### src/rtl/pc_pkg.sv
// Shared definitions for the program-counter unit: op field width and op encodings.
package pc_pkg;

  localparam int OP_W = 3;

  localparam logic [OP_W-1:0] OP_SEQ  = 3'd0;
  localparam logic [OP_W-1:0] OP_JMP  = 3'd1;
  localparam logic [OP_W-1:0] OP_BR   = 3'd2;
  localparam logic [OP_W-1:0] OP_CALL = 3'd3;
  localparam logic [OP_W-1:0] OP_RET  = 3'd4;
  localparam logic [OP_W-1:0] OP_HOLD = 3'd5;

endpackage

### src/rtl/pc_unit_return_stack.sv
// Hardware return-address stack: strict LIFO with a combinational top-of-stack read.
// The caller never pushes when full or pops when empty.
module return_stack #(
  parameter int WIDTH       = 8,
  parameter int STACK_DEPTH = 4
) (
  input  logic             clk,
  input  logic             RST,
  input  logic             push,
  input  logic             pop,
  input  logic [WIDTH-1:0] din,
  output logic [WIDTH-1:0] dout,
  output logic             full,
  output logic             empty
);

  localparam int PTR_W = $clog2(STACK_DEPTH + 1);
  localparam int IDX_W = (STACK_DEPTH > 1) ? $clog2(STACK_DEPTH) : 1;

  logic [PTR_W-1:0]       sp_reg;
  logic [WIDTH-1:0]       mem [STACK_DEPTH];
  logic [STACK_DEPTH-1:0] entry_we;
  logic [IDX_W-1:0]       top_idx;

  // One write enable per entry; the pointer selects which slot the push lands in.
  genvar gi;
  generate
    for (gi = 0; gi < STACK_DEPTH; gi++) begin : g_entry_we
      assign entry_we[gi] = push && (sp_reg == PTR_W'(gi));
    end
  endgenerate

  always_ff @(posedge clk) begin
    for (int i = 0; i < STACK_DEPTH; i++) begin
      if (entry_we[i]) begin
        mem[i] <= din;
      end
    end
  end

  always_ff @(posedge clk) begin
    if (RST) begin
      sp_reg <= '0;
    end else if (push) begin
      sp_reg <= sp_reg + 1'b1;
    end else if (pop) begin
      sp_reg <= sp_reg - 1'b1;
    end
  end

  // When empty the index wraps; dout is then unused by the caller.
  assign top_idx = IDX_W'(sp_reg - 1'b1);
  assign dout    = mem[top_idx];
  assign full    = (sp_reg == PTR_W'(STACK_DEPTH));
  assign empty   = (sp_reg == '0);

endmodule

### src/rtl/pc_unit.sv
// Program counter with increment, jump, relative branch, call/return via a hardware
// return stack, and stall. pc_next is the value pc_out takes at the next edge.
module pc_unit
  import pc_pkg::*;
#(
  parameter int WIDTH        = 8,
  parameter int STACK_DEPTH  = 4,
  parameter int RESET_VECTOR = 0,
  parameter int INC_STEP     = 1
) (
  input  logic             clk,
  input  logic             RST,
  input  logic             stall,
  input  logic [OP_W-1:0]  op,
  input  logic [WIDTH-1:0] target,
  input  logic [WIDTH-1:0] offset,
  output logic [WIDTH-1:0] pc_out,
  output logic [WIDTH-1:0] pc_next,
  output logic             stack_full,
  output logic             stack_empty,
  output logic             stack_err
);

  logic [WIDTH-1:0] pc_reg;
  logic             stack_err_reg;
  logic [WIDTH-1:0] seq_addr;
  logic [WIDTH-1:0] ret_addr;
  logic             push;
  logic             pop;
  logic             err_set;
  logic             active;

  assign seq_addr = pc_reg + WIDTH'(INC_STEP);
  assign active   = !RST && !stall;

  return_stack #(
    .WIDTH       (WIDTH),
    .STACK_DEPTH (STACK_DEPTH)
  ) u_return_stack (
    .clk   (clk),
    .RST   (RST),
    .push  (push),
    .pop   (pop),
    .din   (seq_addr),
    .dout  (ret_addr),
    .full  (stack_full),
    .empty (stack_empty)
  );

  // offset is already WIDTH bits wide, so two's-complement addition is the sign-extended branch.
  always_comb begin
    pc_next = pc_reg;
    if (RST) begin
      pc_next = WIDTH'(RESET_VECTOR);
    end else if (!stall) begin
      case (op)
        OP_SEQ:  pc_next = seq_addr;
        OP_JMP:  pc_next = target;
        OP_BR:   pc_next = pc_reg + offset;
        OP_CALL: pc_next = target;
        OP_RET:  pc_next = stack_empty ? seq_addr : ret_addr;
        default: pc_next = pc_reg;
      endcase
    end
  end

  // Overflowing calls still jump but drop the return address; underflowing returns fall through.
  always_comb begin
    push    = active && (op == OP_CALL) && !stack_full;
    pop     = active && (op == OP_RET) && !stack_empty;
    err_set = active && (((op == OP_CALL) && stack_full) || ((op == OP_RET) && stack_empty));
  end

  always_ff @(posedge clk) begin
    if (RST) begin
      pc_reg        <= WIDTH'(RESET_VECTOR);
      stack_err_reg <= 1'b0;
    end else begin
      pc_reg <= pc_next;
      if (err_set) begin
        stack_err_reg <= 1'b1;
      end
    end
  end

  assign pc_out    = pc_reg;
  assign stack_err = stack_err_reg;

endmodule

### config.mk
export PLATFORM = ihp-sg13g2
export DESIGN_NAME = pc_unit
export DESIGN_NICKNAME = d
export VERILOG_FILES = /design/src/rtl/pc_pkg.sv /design/src/rtl/pc_unit_return_stack.sv /design/src/rtl/pc_unit.sv
export SDC_FILE = /design/constraint.sdc
export NUM_CORES = 1
export LEC_CHECK = 0
export BUFFER_PORTS_ARGS = -buffer_cell sg13g2_buf_4
export CORE_MARGIN = 18
export CORE_UTILIZATION = 50
export CTS_BUF_LIST = sg13g2_buf_2
export CTS_CLUSTER_DIAMETER = 200
export DETAILED_ROUTE_END_ITERATION = 16
export PLACE_DENSITY_LB_ADDON = 0.05
export SLEW_MARGIN = 20
export SYNTH_ARGS = -nofsm -noshare
export SYNTH_HDL_FRONTEND = slang
export SYNTH_SLANG_ARGS = --single-unit
### constraint.sdc
create_clock -name clk -period 1.64 [get_ports clk]
set_clock_uncertainty 0.2 [all_clocks]
set_input_delay 0.328 -clock clk [delete_from_list [all_inputs] [get_ports clk]]
set_output_delay 0.328 -clock clk [all_outputs]
set_load 0.02 [all_outputs]
# After elaboration in Yosys (flattened, before gate mapping)
# Memory sizes are Yosys's and may differ from the RTL's.
# Cells that the tools add are included.
# Widths: inputs -> output; s select.
dict set report word_totals {
  input_bits 22
  register_bits 12
  elab_cells 63
  out_inout_bits 19
  mem_bits_rw 32
  mem_count 1
}
# memory depth word_bits rd rd_ports_with_merged_regs wr line_no
set mem_list {}
lappend mem_list {u_return_stack.mem 4 8 1 0 1 pc_unit_return_stack.sv:21} ;# logic [WIDTH-1:0] mem [STACK_DEPTH];
dict set report op_classes {
  muxes 23
  eq_ne 8
  reduce_logical 24
  n_addsub 4
}
# operator n
set ops {}
lappend ops {{$mux 8} 6}
lappend ops {{$pmux 8 s4} 1}
lappend ops {{$reduce_or 8->1} 3}
lappend ops {{$eq 3x2->1 const B} 4}
lappend ops {{$logic_and 1x1->1} 12}
lappend ops {{$mux 1} 11}
lappend ops {{$add 8x1->8 const B} 1}
lappend ops {{$add 8x8->8} 1}
lappend ops {{$eq 3x1->1 const B} 2}
lappend ops {{$eq 3x3->1 const B} 2}
lappend ops {{$logic_not 3->1} 2}
lappend ops {{$mux 2} 3}
lappend ops {{$mux 3} 2}
lappend ops {{$logic_not 1->1} 4}
lappend ops {{$add 3x1->3 const B} 1}
lappend ops {{$sub 3x1->3 const B} 1}
lappend ops {{$reduce_bool 2->1} 1}
lappend ops {{$reduce_or 2->1} 1}
lappend ops {{$logic_or 1x1->1} 1}

# Logic depth before layout (Yosys ltp)
# Gate-level depths: netlist of run 1.
dict set report logic_depth {
  ltp_word 11
  depth_mapped 8
  depth_no_buf 7
}

# Modules after synthesis
# From an unflattened synthesis of run 1, not the netlist that was laid out.
dict set report unflattened {
  cells_unflattened 293
  area_unflattened_um2 5121.8
}
# mod n_inst cells_per_inst area_per_inst_um2
set modules_own_cells {}
lappend modules_own_cells {return_stack 1 104 2888.5}
lappend modules_own_cells {pc_unit 1 189 2233.3}

# Worst setup path after synthesis of run 1
# Ideal clock, no wire load.
dict set report synth_timing {
  path_kind {input -> output}
  start {in offset[0]}
  end {out pc_next[5]}
  path_slack_ns -0.153
  arrival_time_ns 1.265
  path_stages 6
  path_cell_list {a21o_1 a221oi_1 nor3_2 nor4_2 a21o_2 a21o_1}
}
dict set report synth_between {
  elab_chain_cells 4
}
# item line_no
set synth_lines {}
lappend synth_lines {{from (decl)} pc_unit.sv:16} ;# input logic [WIDTH-1:0] offset,
lappend synth_lines {{$add 8x8->8} pc_unit.sv:59} ;# OP_BR: pc_next = pc_reg + offset;
lappend synth_lines {{$pmux 8 s4} pc_unit.sv:56} ;# case (op)
lappend synth_lines {{$mux 8} pc_unit.sv:55} ;# end else if (!stall) begin
lappend synth_lines {{$mux 8} pc_unit.sv:53} ;# if (RST) begin
lappend synth_lines {{to (decl)} pc_unit.sv:18} ;# output logic [WIDTH-1:0] pc_next,
# No other way between the ends.

# Worst setup path after layout of run 1
dict set report layout_timing {
  start {reg pc_reg[0] (netlist: pc_out[0])}
  end {out pc_next[6]}
}
dict set report layout_between {
  elab_chain_cells 5
  word_cells_on_any_way 6
}
# item line_no
set layout_lines {}
lappend layout_lines {{from (decl)} pc_unit.sv:24} ;# logic [WIDTH-1:0] pc_reg;
lappend layout_lines {{from (signal assigned)} pc_unit.sv:76} ;# pc_reg <= WIDTH'(RESET_VECTOR);
lappend layout_lines {{from (signal assigned)} pc_unit.sv:79} ;# pc_reg <= pc_next;
lappend layout_lines {{$add 8x1->8} pc_unit.sv:33} ;# assign seq_addr = pc_reg + WIDTH'(INC_STEP);
lappend layout_lines {{$mux 8} pc_unit.sv:61} ;# OP_RET: pc_next = stack_empty ? seq_addr : ret_addr;
lappend layout_lines {{$pmux 8 s4 *} pc_unit.sv:56}
lappend layout_lines {{$mux 8 *} pc_unit.sv:55}
lappend layout_lines {{$mux 8 *} pc_unit.sv:53}
# Every way passes the cells marked *; elsewhere a longest branch is shown, timed or not.

==> metrics, run 1 <==
post-synth cell types=39; clock sink count=44; n_taps=0; fill count=between 400 and 500; Root Buffer=buf_2; later-pin clock latency in the skew report=around 260 ps; wire per inst=~22 microns; VDD IR-drop max=between 3 and 4 mV; Initial DRT Pass Iterations=4; outcome=finished, violations left; CP max-delay cell=dfrbpq_2; crit path cell chain=a21o_1 > buf_2 > a221oi_1 > buf_1 > o21ai_1 > and4_1 > nor3_2 > a22oi_1 > buf_4; max reg flops=32; Crit Path Max Fanout=6; Placement Cell Area=approximately 6900 sq um; Multi-input gate area=2890 sq um; Syn. warnings=1; crit-path max cell delay=about 230 ps; PnR worst setup slack=-418 ps; crit path kind=reg -> out; vias in the first global route=roughly 3.2k; CTS tree=done; Slew @ Worst Pin=~230 ps; Via density=between 5 and 6; static leakage=between 0.2 and 0.25 uW; diode count=0; area leader, netlist=dfrbpq_1; Synth Flop Type=dfrbpq_1; first-pass GRT wire length=between 20000 and 25000 microns; initial antenna violation count=0; violated checks=negative setup slack; syn_area_per_cell=~16 sq um; sequential share of power=around three fifths; placed cells=around 510; switching power=665 uW; Total Die Area=19000 sq um; max-fanout violation count=0; vias=a little over 3k; 1st-iter DRT viols=229; crit start category=flop; chip width=between 100 and 150 microns; number of synthesized register bits=between 40 and 50; MaxCap Viol Count=0; share of cells above drive strength 1=24.2%; commonest non-fill, non-tap cell in the layout=buf_1; commonest non-fill, non-tap cells in the layout=buf_1 (115), tiehi (44), buf_4 (40); top-area cell type share of the netlist area=41.5%; max_slew headroom=between 90% and 100%; RSZ-0062 raised after global routing=true; core area=about 10000 sq um; Non-Filler Instances=554; Initial Utilization=a little over half; Routed Antenna Nets=0; Std-Cell Rows=26; Synth-to-Final Area Change=44.4%; synth top area cells=dfrbpq_1 (42%), a21oi_1 (7.0%), mux4_1 (5.9%), nor2_1 (5.2%), o21ai_1 (4.2%); endpoint class of the critical path=primary output; CP delay by family, top=compound AO/OA/AOI/OAI gates; fmax=between 400 and 500 MHz; Combinational Power Share=between 20% and 30%; Fin Hold WS=about 63 ps; Die Ht=138 microns; CP arrival=1530 ps; nets=around 570; H-tree depth=3; setup violators final=9; input/output buffers=40; Clock transition at path regs=around 90 ps; Post-Syn Area=roughly 5200 sq um; pwr/cell area=368 nW/um^2; part of the power in the clock network=14.7%; Synth Instances=about 320; Finished Cell Area=7490 sq um; Residual DRC=0; CTS Buffer Depth=2; GRT overflow=0; final wirelength=12300 microns; Hold Vio Cnt, Final=0; GRT Overall Usage=just over 9%; I/O pins=roughly 40; CP required=between 1000 and 1500 ps; fin crit period=between 2000 and 2500 ps; DP HPWL=9400 microns; FF+latch area=~2200 sq um; largest net degree at the start of global routing=9; Int Pwr=2090 uW; Worst Path Buf+Inv=3; CTS buffer count=9; Slew Limit Fails=0; gpl congestion=0.478; Switching Fraction=24.1%; part of the cycle the worst path needs=125%; sequential area share after synthesis=between 40% and 50%; Min-Delay Path Class=in -> reg
==> power groups by stage <==
stage	clock network, uW	registers, uW	logic [uW]
final	405	1650	702
after global routing	462	1660	777
after CTS	418	1650	672
after detailed placement	0	1680	633
after global placement	0	1680	622
after floorplan	0	1680	342
==> stage by stage <==
step,utilization (%),setup slack [ps],TNS (ps),total power [uW]
floorplan,-,-108,-320,2020
global placement,69.6,-238,-1920,2300
detailed placement,69.6,-251,-2260,2320
CTS,74.4,-367,-3420,2740
global route,75.3,-535,-4280,2900
finish,75.3,-418,-3120,2760
==> worst paths after layout <==
check	start	end	slack [ps]	cells after the start
setup / recovery	pc_out[0]$_SDFF_PP0_	pc_next[6]	-420	9
hold / removal	RST	pc_out[3]$_SDFF_PP0_	60	3
hold reg to reg	stack_err$_SDFFE_PP0P_	stack_err$_SDFFE_PP0P_	110	2
setup reg to reg	u_return_stack.sp_reg[0]$_SDFFE_PP0P_	pc_out[2]$_SDFF_PP0_	-330	16
==> cells by family after synthesis <==
logic type / Yosys count / share of synthesized area [%]
compound gates: 92 / 18.2
other cells: 1 / 0.140
xor+xnor: 15 / 4.20
buf+inv: 26 / 4.93
flops: 44 / 41.5
mux: 13 / 7.62
simple gates: 130 / 23.4
==> worst min-delay path, delay by kind of cell <==
kind	cells	cell delay [ps]
buf+inv	2	140
compound gates	1	40
==> cells in the mapped netlist (all sizes together) (9+ instances only) <==
master  count
a21oi      43
dfrbpq     44
nor3       15
nand2      19
inv         9
buf        17
a221oi      9
o21ai      24
nor2       43
==> layer usage <==
metal	global-route usage, %	routed length, microns
Metal2	24.9	6950
Metal3	12.2	4580
Metal4	0.901	796
Metal5	0	0
==> repair_timing <==
action / 4_1_cts / 5_1_grt
hold buffers: 0 / 0
setup endpoints to repair: 9 / 12
resized for setup: 18 / 30
pin swaps: 20 / 25
setup buffers: 35 / 14
==> layout make-up <==
| cell class | count | share of cell area (%) |
|---|---|---|
| multi-input cells | 250 | 38.6 |
| inverters | 9 | 0.775 |
| clock inverters | 4 | 0.291 |
| clock buffers | 12 | 1.45 |
| repair buffers | 191 | 25.8 |
| flip-flops and latches | 44 | 28.9 |
| tie cells | 44 | 4.26 |
No activity file was read; power rests on OpenSTA's default activity.
==> run 2, diff against run 1 <==
--- a/config.mk
+++ b/config.mk
@@ -6,6 +6,7 @@
 export NUM_CORES = 1
 export LEC_CHECK = 0
 export BUFFER_PORTS_ARGS = -buffer_cell sg13g2_buf_4
+export CORE_ASPECT_RATIO = 0.5
 export CORE_MARGIN = 18
 export CORE_UTILIZATION = 50
 export CTS_BUF_LIST = sg13g2_buf_2
==> metrics, run 2 (synthesis gave the netlist of run 1 again) <==
outcome=finished, violations left; violated checks=negative setup slack; RSZ-0062 raised after global routing=true; Worst Path Buf+Inv=3; static leakage=slightly below 0.2 uW; largest net degree at the start of global routing=9; reg2reg path depth=17; fmax=between 400 and 500 MHz; FF+latch area=2160 sq um; crit start category=flop; H-tree depth=3; initial antenna violation count=0; Initial DRT Pass Iterations=4; CP Launch Point=pc_out[0]$_SDFF_PP0_; clock sink count=44; CTS buffer count=9; crit path cell chain=a21o_1 > a221oi_1 > buf_2 > o21ai_1 > buf_2 > a21oi_1 > nor4_2 > a22oi_1 > buf_4; Hold Vio Cnt, Final=0; CP arrival=about 1500 ps; wl on Metal2=between 6000 and 7000 microns; commonest non-fill, non-tap cell in the layout=buf_1; Die Ht=between 100 and 150 microns; CP max-delay cell=dfrbpq_2; Combinational Power Share=26.1%; I/O pins=41; Root Buffer=buf_2; CTS tree=done; CP delay by family, top=compound AO/OA/AOI/OAI gates; part of the cycle the worst path needs=123%; vias in the first global route=between 3k and 4k; chip width=~180 microns; crit path to=pc_next[6]; diode count=0; CTS Buffer Depth=2; Switching Fraction=24.2%; CP required=1110 ps; part of the power in the clock network=between 10% and 20%; Min-Delay Path Class=reg -> reg; Clock transition at path regs=about 80 ps; WL Metal3=5580 microns; Worst path depth=9; Setup TNS=-3110 ps; pwr/cell area=~370 nW/um^2; Initial Utilization=a little over half; Residual DRC=0; endpoint class of the critical path=primary output; commonest non-fill, non-tap cells in the layout=buf_1 (126), tiehi (44), dfrbpq_1 (39); Total Die Area=~19000 sq um; Routed Antenna Nets=0; crit path kind=reg -> out; placed cells=approximately 510; max-fanout violation count=0; final wirelength=around 12000 microns; fin crit period=2010 ps; later-pin clock latency in the skew report=260 ps; sequential share of power=between 60% and 70%; Most Frequent Cell on Critical Path=buf_2; crit-path max cell delay=~230 ps; max_slew headroom=between 80% and 90%; setup violators final=10; 1st-iter DRT viols=between 200 and 250; Crit Path Max Fanout=5; GRT overflow=0; Multi-input gate area=approximately 2900 sq um; input/output buffers=40; wire per inst=between 20 and 25 microns; Slew Limit Fails=0; DP HPWL=9500 microns; MaxCap Viol Count=0; first-pass GRT wire length=around 19000 microns; switching power=between 600 and 700 uW; uppermost routed layer=Metal5; PnR worst setup slack=-371 ps; reg-to-reg startpoint=u_return_stack.sp_reg[0]$_SDFFE_PP0P_; gpl congestion=0.498; GRT Overall Usage=~8.4%; Int Pwr=about 2100 uW; n_taps=0; wire length on Metal4=between 800 and 900 microns; nets=~580; fill count=~440; max reg flops=32; Power Total=2720 uW; worst flop-to-flop path endpoint=pc_out[0]$_SDFF_PP0_; R2R setup slack=-310 ps; # hold bufs at CTS=0; Slew @ Worst Pin=about 270 ps; Via density=between 5 and 6; VDD IR-drop max=5.96 mV; core area=approximately 10000 sq um; Std-Cell Rows=18; vias=approximately 3.2k; Fin Hold WS=around 110 ps; share of cells above drive strength 1=between 20 and 25%; Non-Filler Instances=555; Synth-to-Final Area Change=43.6%
## run 2: routing by layer
layer	up-vias	track usage (%)
Metal5	-	0
Metal3	155	13.9
Metal1	1619	-
Metal2	1423	20.3
Metal4	2	0
## run 2: how the worst min path moves through the flow
stage | startpoint | endpoint | slack [ps] | cells after the start
floorplan | u_return_stack.mem[0][1]$_DFFE_PP_ | u_return_stack.mem[0][1]$_DFFE_PP_ | 80 | 2
CTS | stack_err$_SDFFE_PP0P_ | stack_err$_SDFFE_PP0P_ | 110 | 2
global placement | stack_err$_SDFFE_PP0P_ | stack_err$_SDFFE_PP0P_ | 80 | 2
detailed placement | stack_err$_SDFFE_PP0P_ | stack_err$_SDFFE_PP0P_ | 90 | 2
global route | u_return_stack.mem[2][3]$_DFFE_PP_ | u_return_stack.mem[2][3]$_DFFE_PP_ | 140 | 2
finish | u_return_stack.mem[2][7]$_DFFE_PP_ | u_return_stack.mem[2][7]$_DFFE_PP_ | 110 | 2
## run 2: worst reg2reg max path: cells and delay by family, from the launching register on
| family | cells | stage delay (ps) |
|---|---|---|
| compound gates | 2 | 230 |
| buf+inv | 13 | 970 |
| flops | 1 | 200 |
| simple gates | 2 | 250 |
## run 2: metrics by stage
stage / area, sq um / worst slack, ps / utilization, %
after floorplan: 5590 / -108 / -
after global placement: 6870 / -221 / 70.4
after detailed placement: 6870 / -289 / 70.4
after CTS: 7260 / -366 / 74.4
after global routing: 7450 / -506 / 76.3
final: 7450 / -371 / 76.3
## run 2: final cells by class
cell class / count / area share [%]
inverters: 9 / 0.779
multi-input cells: 250 / 38.6
repair buffers: 195 / 25.9
clock inverters: 4 / 0.292
tie cells: 44 / 4.28
clock buffers: 9 / 1.10
flip-flops and latches: 44 / 29.0
## run 2: what timing repair did
action / 4_1_cts / 5_1_grt
pin swaps: 17 / 22
setup buffers: 21 / 21
gates resized for setup: 22 / 18
setup endpoints to repair: 8 / 11
## run 2: power groups by stage
stage	Sequential, uW	Clock (uW)	Combinational (uW)
final	1650	365	710
after global routing	1650	419	770
after CTS	1650	378	667
after detailed placement	1680	0	631
after global placement	1670	0	619
after floorplan	1680	0	342
==> run 3, diff against run 2 <==
--- a/config.mk
+++ b/config.mk
@@ -13,6 +13,7 @@
 export CTS_CLUSTER_DIAMETER = 200
 export DETAILED_ROUTE_END_ITERATION = 16
 export PLACE_DENSITY_LB_ADDON = 0.05
+export REMOVE_ABC_BUFFERS = 1
 export SLEW_MARGIN = 20
 export SYNTH_ARGS = -nofsm -noshare
 export SYNTH_HDL_FRONTEND = slang
==> metrics, run 3 (synthesis gave the netlist of run 1 again) <==
dpl ws=-328 ps; fin crit period=~2000 ps; Total Die Area=19500 sq um; vias in the first global route=3120; setup violators final=10; reg-to-reg startpoint=u_return_stack.sp_reg[0]$_SDFFE_PP0P_; crit path kind=reg -> out; sequential share of power=approximately 60%; commonest non-fill, non-tap cell in the layout=buf_1; DP HPWL=about 9200 microns; clock sink count=44; wire per inst=about 22 microns; reg2reg path depth=17; RSZ-0062 raised after global routing=true; violated checks=negative setup slack; wire length on Metal4=~660 microns; R2R setup slack=-340 ps; MaxCap Viol Count=0; wl on Metal2=between 6000 and 7000 microns; crit path to=pc_next[5]; vias=roughly 3.1k; chip width=about 180 microns; Initial DRT Pass Iterations=4; grt peak-use layer=Metal2; Worst path depth=8; crit path cell chain=a21o_1 > a221oi_1 > buf_2 > nor3_2 > nor4_2 > a21o_2 > a21o_1 > buf_8; VDD IR-drop max=about 6.6 mV; Int Pwr=between 2000 and 2500 uW; 1st-iter DRT viols=212; Hold Crit Depth=2; Std-Cell Rows=18; PnR worst setup slack=-370 ps; share of cells above drive strength 1=roughly 23%; Crit Path Max Fanout=4; initial antenna violation count=0; Combinational Power Share=27.0%; Worst Path Buf+Inv=2; endpoint class of the critical path=primary output; Slew Limit Fails=0; placed cells=500; outcome=finished, violations left; Routed Antenna Nets=0; Non-Filler Instances=approximately 550; Residual DRC=0; core area=9770 sq um; switching power=approximately 670 uW; max reg flops=32; CP arrival=approximately 1500 ps; nets=around 570; Hold Vio Cnt, Final=0; commonest non-fill, non-tap cells in the layout=buf_1 (113), tiehi (44), buf_4 (40), dfrbpq_1 (40); CP delay by family, top=compound AO/OA/AOI/OAI gates; CTS Buffer Depth=2; Metal3 Use GR=about an eighth; fmax=about 500 MHz; CP required=around 1100 ps; part of the cycle the worst path needs=123%; GRT overflow=0; Synth-to-Final Area Change=43.4%; CTS buffer count=9; Via density=about 5.6; Switching Fraction=between 20% and 30%; GRT Overall Usage=~8.4%; static leakage=~0.20 uW; n_taps=0; Power Total=2750 uW; max_slew headroom=about 90%; CP Launch Point=pc_out[0]$_SDFF_PP0_; later-pin clock latency in the skew report=approximately 250 ps; H-tree depth=3; crit-path max cell delay=220 ps; Most Frequent Cell on Critical Path=a21o_1; WL Metal3=approximately 5300 microns; crit start category=flop; pwr/cell area=~370 nW/um^2; gpl congestion=a little over 0.5; largest net degree at the start of global routing=9; Initial Utilization=a little over half; I/O pins=41; final wirelength=~12000 microns; # hold bufs at CTS=0; max-fanout violation count=0; CP max-delay cell=dfrbpq_2; Clock transition at path regs=70 ps; CTS tree=done; first-pass GRT wire length=approximately 19000 microns; worst flop-to-flop path endpoint=pc_out[0]$_SDFF_PP0_; Min-Delay Path Class=reg -> reg; Root Buffer=buf_2; Slew @ Worst Pin=~270 ps; GR Util Metal4=0.414%; Die Ht=around 110 microns; input/output buffers=40; GR Util Metal2=20.6%; part of the power in the clock network=between 10% and 20%; diode count=0
[run 3: changes by cell type in the layout (fill, tap and decap cells not counted), moves of 2 or more]
cell     delta
and4_1      +2
and4_2      -2
buf_1      -13
buf_2       +6
buf_4       +2
buf_8       +3
nand2_1     -2
nand2_2     +2
nor3_1      +3
nor3_2      -3
[run 3: stage by stage]
stage | hold slack [ps] | cell area, sq um | TNS [ps] | utilization [%]
floorplan | 81.0 | 5300 | -2400 | -
global placement | 86.7 | 6760 | -1940 | 69.2
detailed placement | 92.7 | 6760 | -2670 | 69.2
CTS | 115 | 7250 | -2860 | 74.2
global route | 121 | 7440 | -4540 | 76.2
finish | 115 | 7440 | -3390 | 76.2
[run 3: worst min path at each step]
| stage | startpoint | end | slack, ps |
|---|---|---|---|
| after floorplan | u_return_stack.mem[0][1]$_DFFE_PP_ | u_return_stack.mem[0][1]$_DFFE_PP_ | 80 |
| after global placement | stack_err$_SDFFE_PP0P_ | stack_err$_SDFFE_PP0P_ | 90 |
| after detailed placement | stack_err$_SDFFE_PP0P_ | stack_err$_SDFFE_PP0P_ | 90 |
| after CTS | u_return_stack.mem[1][1]$_DFFE_PP_ | u_return_stack.mem[1][1]$_DFFE_PP_ | 110 |
| after global routing | RST | stack_err$_SDFFE_PP0P_ | 120 |
| final | u_return_stack.mem[2][3]$_DFFE_PP_ | u_return_stack.mem[2][3]$_DFFE_PP_ | 110 |
[run 3: layer usage]
layer	share of wire (%)	up-vias
Metal1	-	1615
Metal2	51	1364
Metal3	44	130
Metal4	5.3	0
Metal5	0	-
[run 3: power by group through the flow]
stage	combinational (uW)	sequential (uW)	clock (uW)
2_1_floorplan	297	1700	0
3_3_place_gp	611	1670	0
3_5_place_dp	628	1680	0
4_1_cts	719	1650	371
5_1_grt	811	1660	410
6_report	743	1650	362
[run 3: worst reg2reg max path, stage by stage, from the launching register on]
cell	delay [ps]
dfrbpq_2	210
or3_2	210
inv_4	40
nor3_2	40
buf_2	110
buf_1	80
a221oi_1	170
buf_1	110
buf_1	70
buf_2	80
buf_2	70
buf_1	60
buf_2	70
buf_2	70
buf_1	60
buf_1	70
buf_1	80
o21ai_1	50
[run 3: repair_timing]
action	CTS	global route
hold endpoints to repair	0	0
gates resized for setup	35	23
setup endpoints to repair	22	15
pin swaps	14	18
setup buffers	33	12
[run 3: layout make-up]
| cell class | count | area [sq um] |
|---|---|---|
| fillers | 434 | 2320 |
| multi-input cells | 250 | 2860 |
| inverters | 9 | 58.1 |
| tie cells | 44 | 319 |
| clock buffers | 9 | 81.6 |
| repair buffers | 192 | 1940 |
| flip-flops and latches | 44 | 2160 |
| clock inverters | 4 | 21.8 |
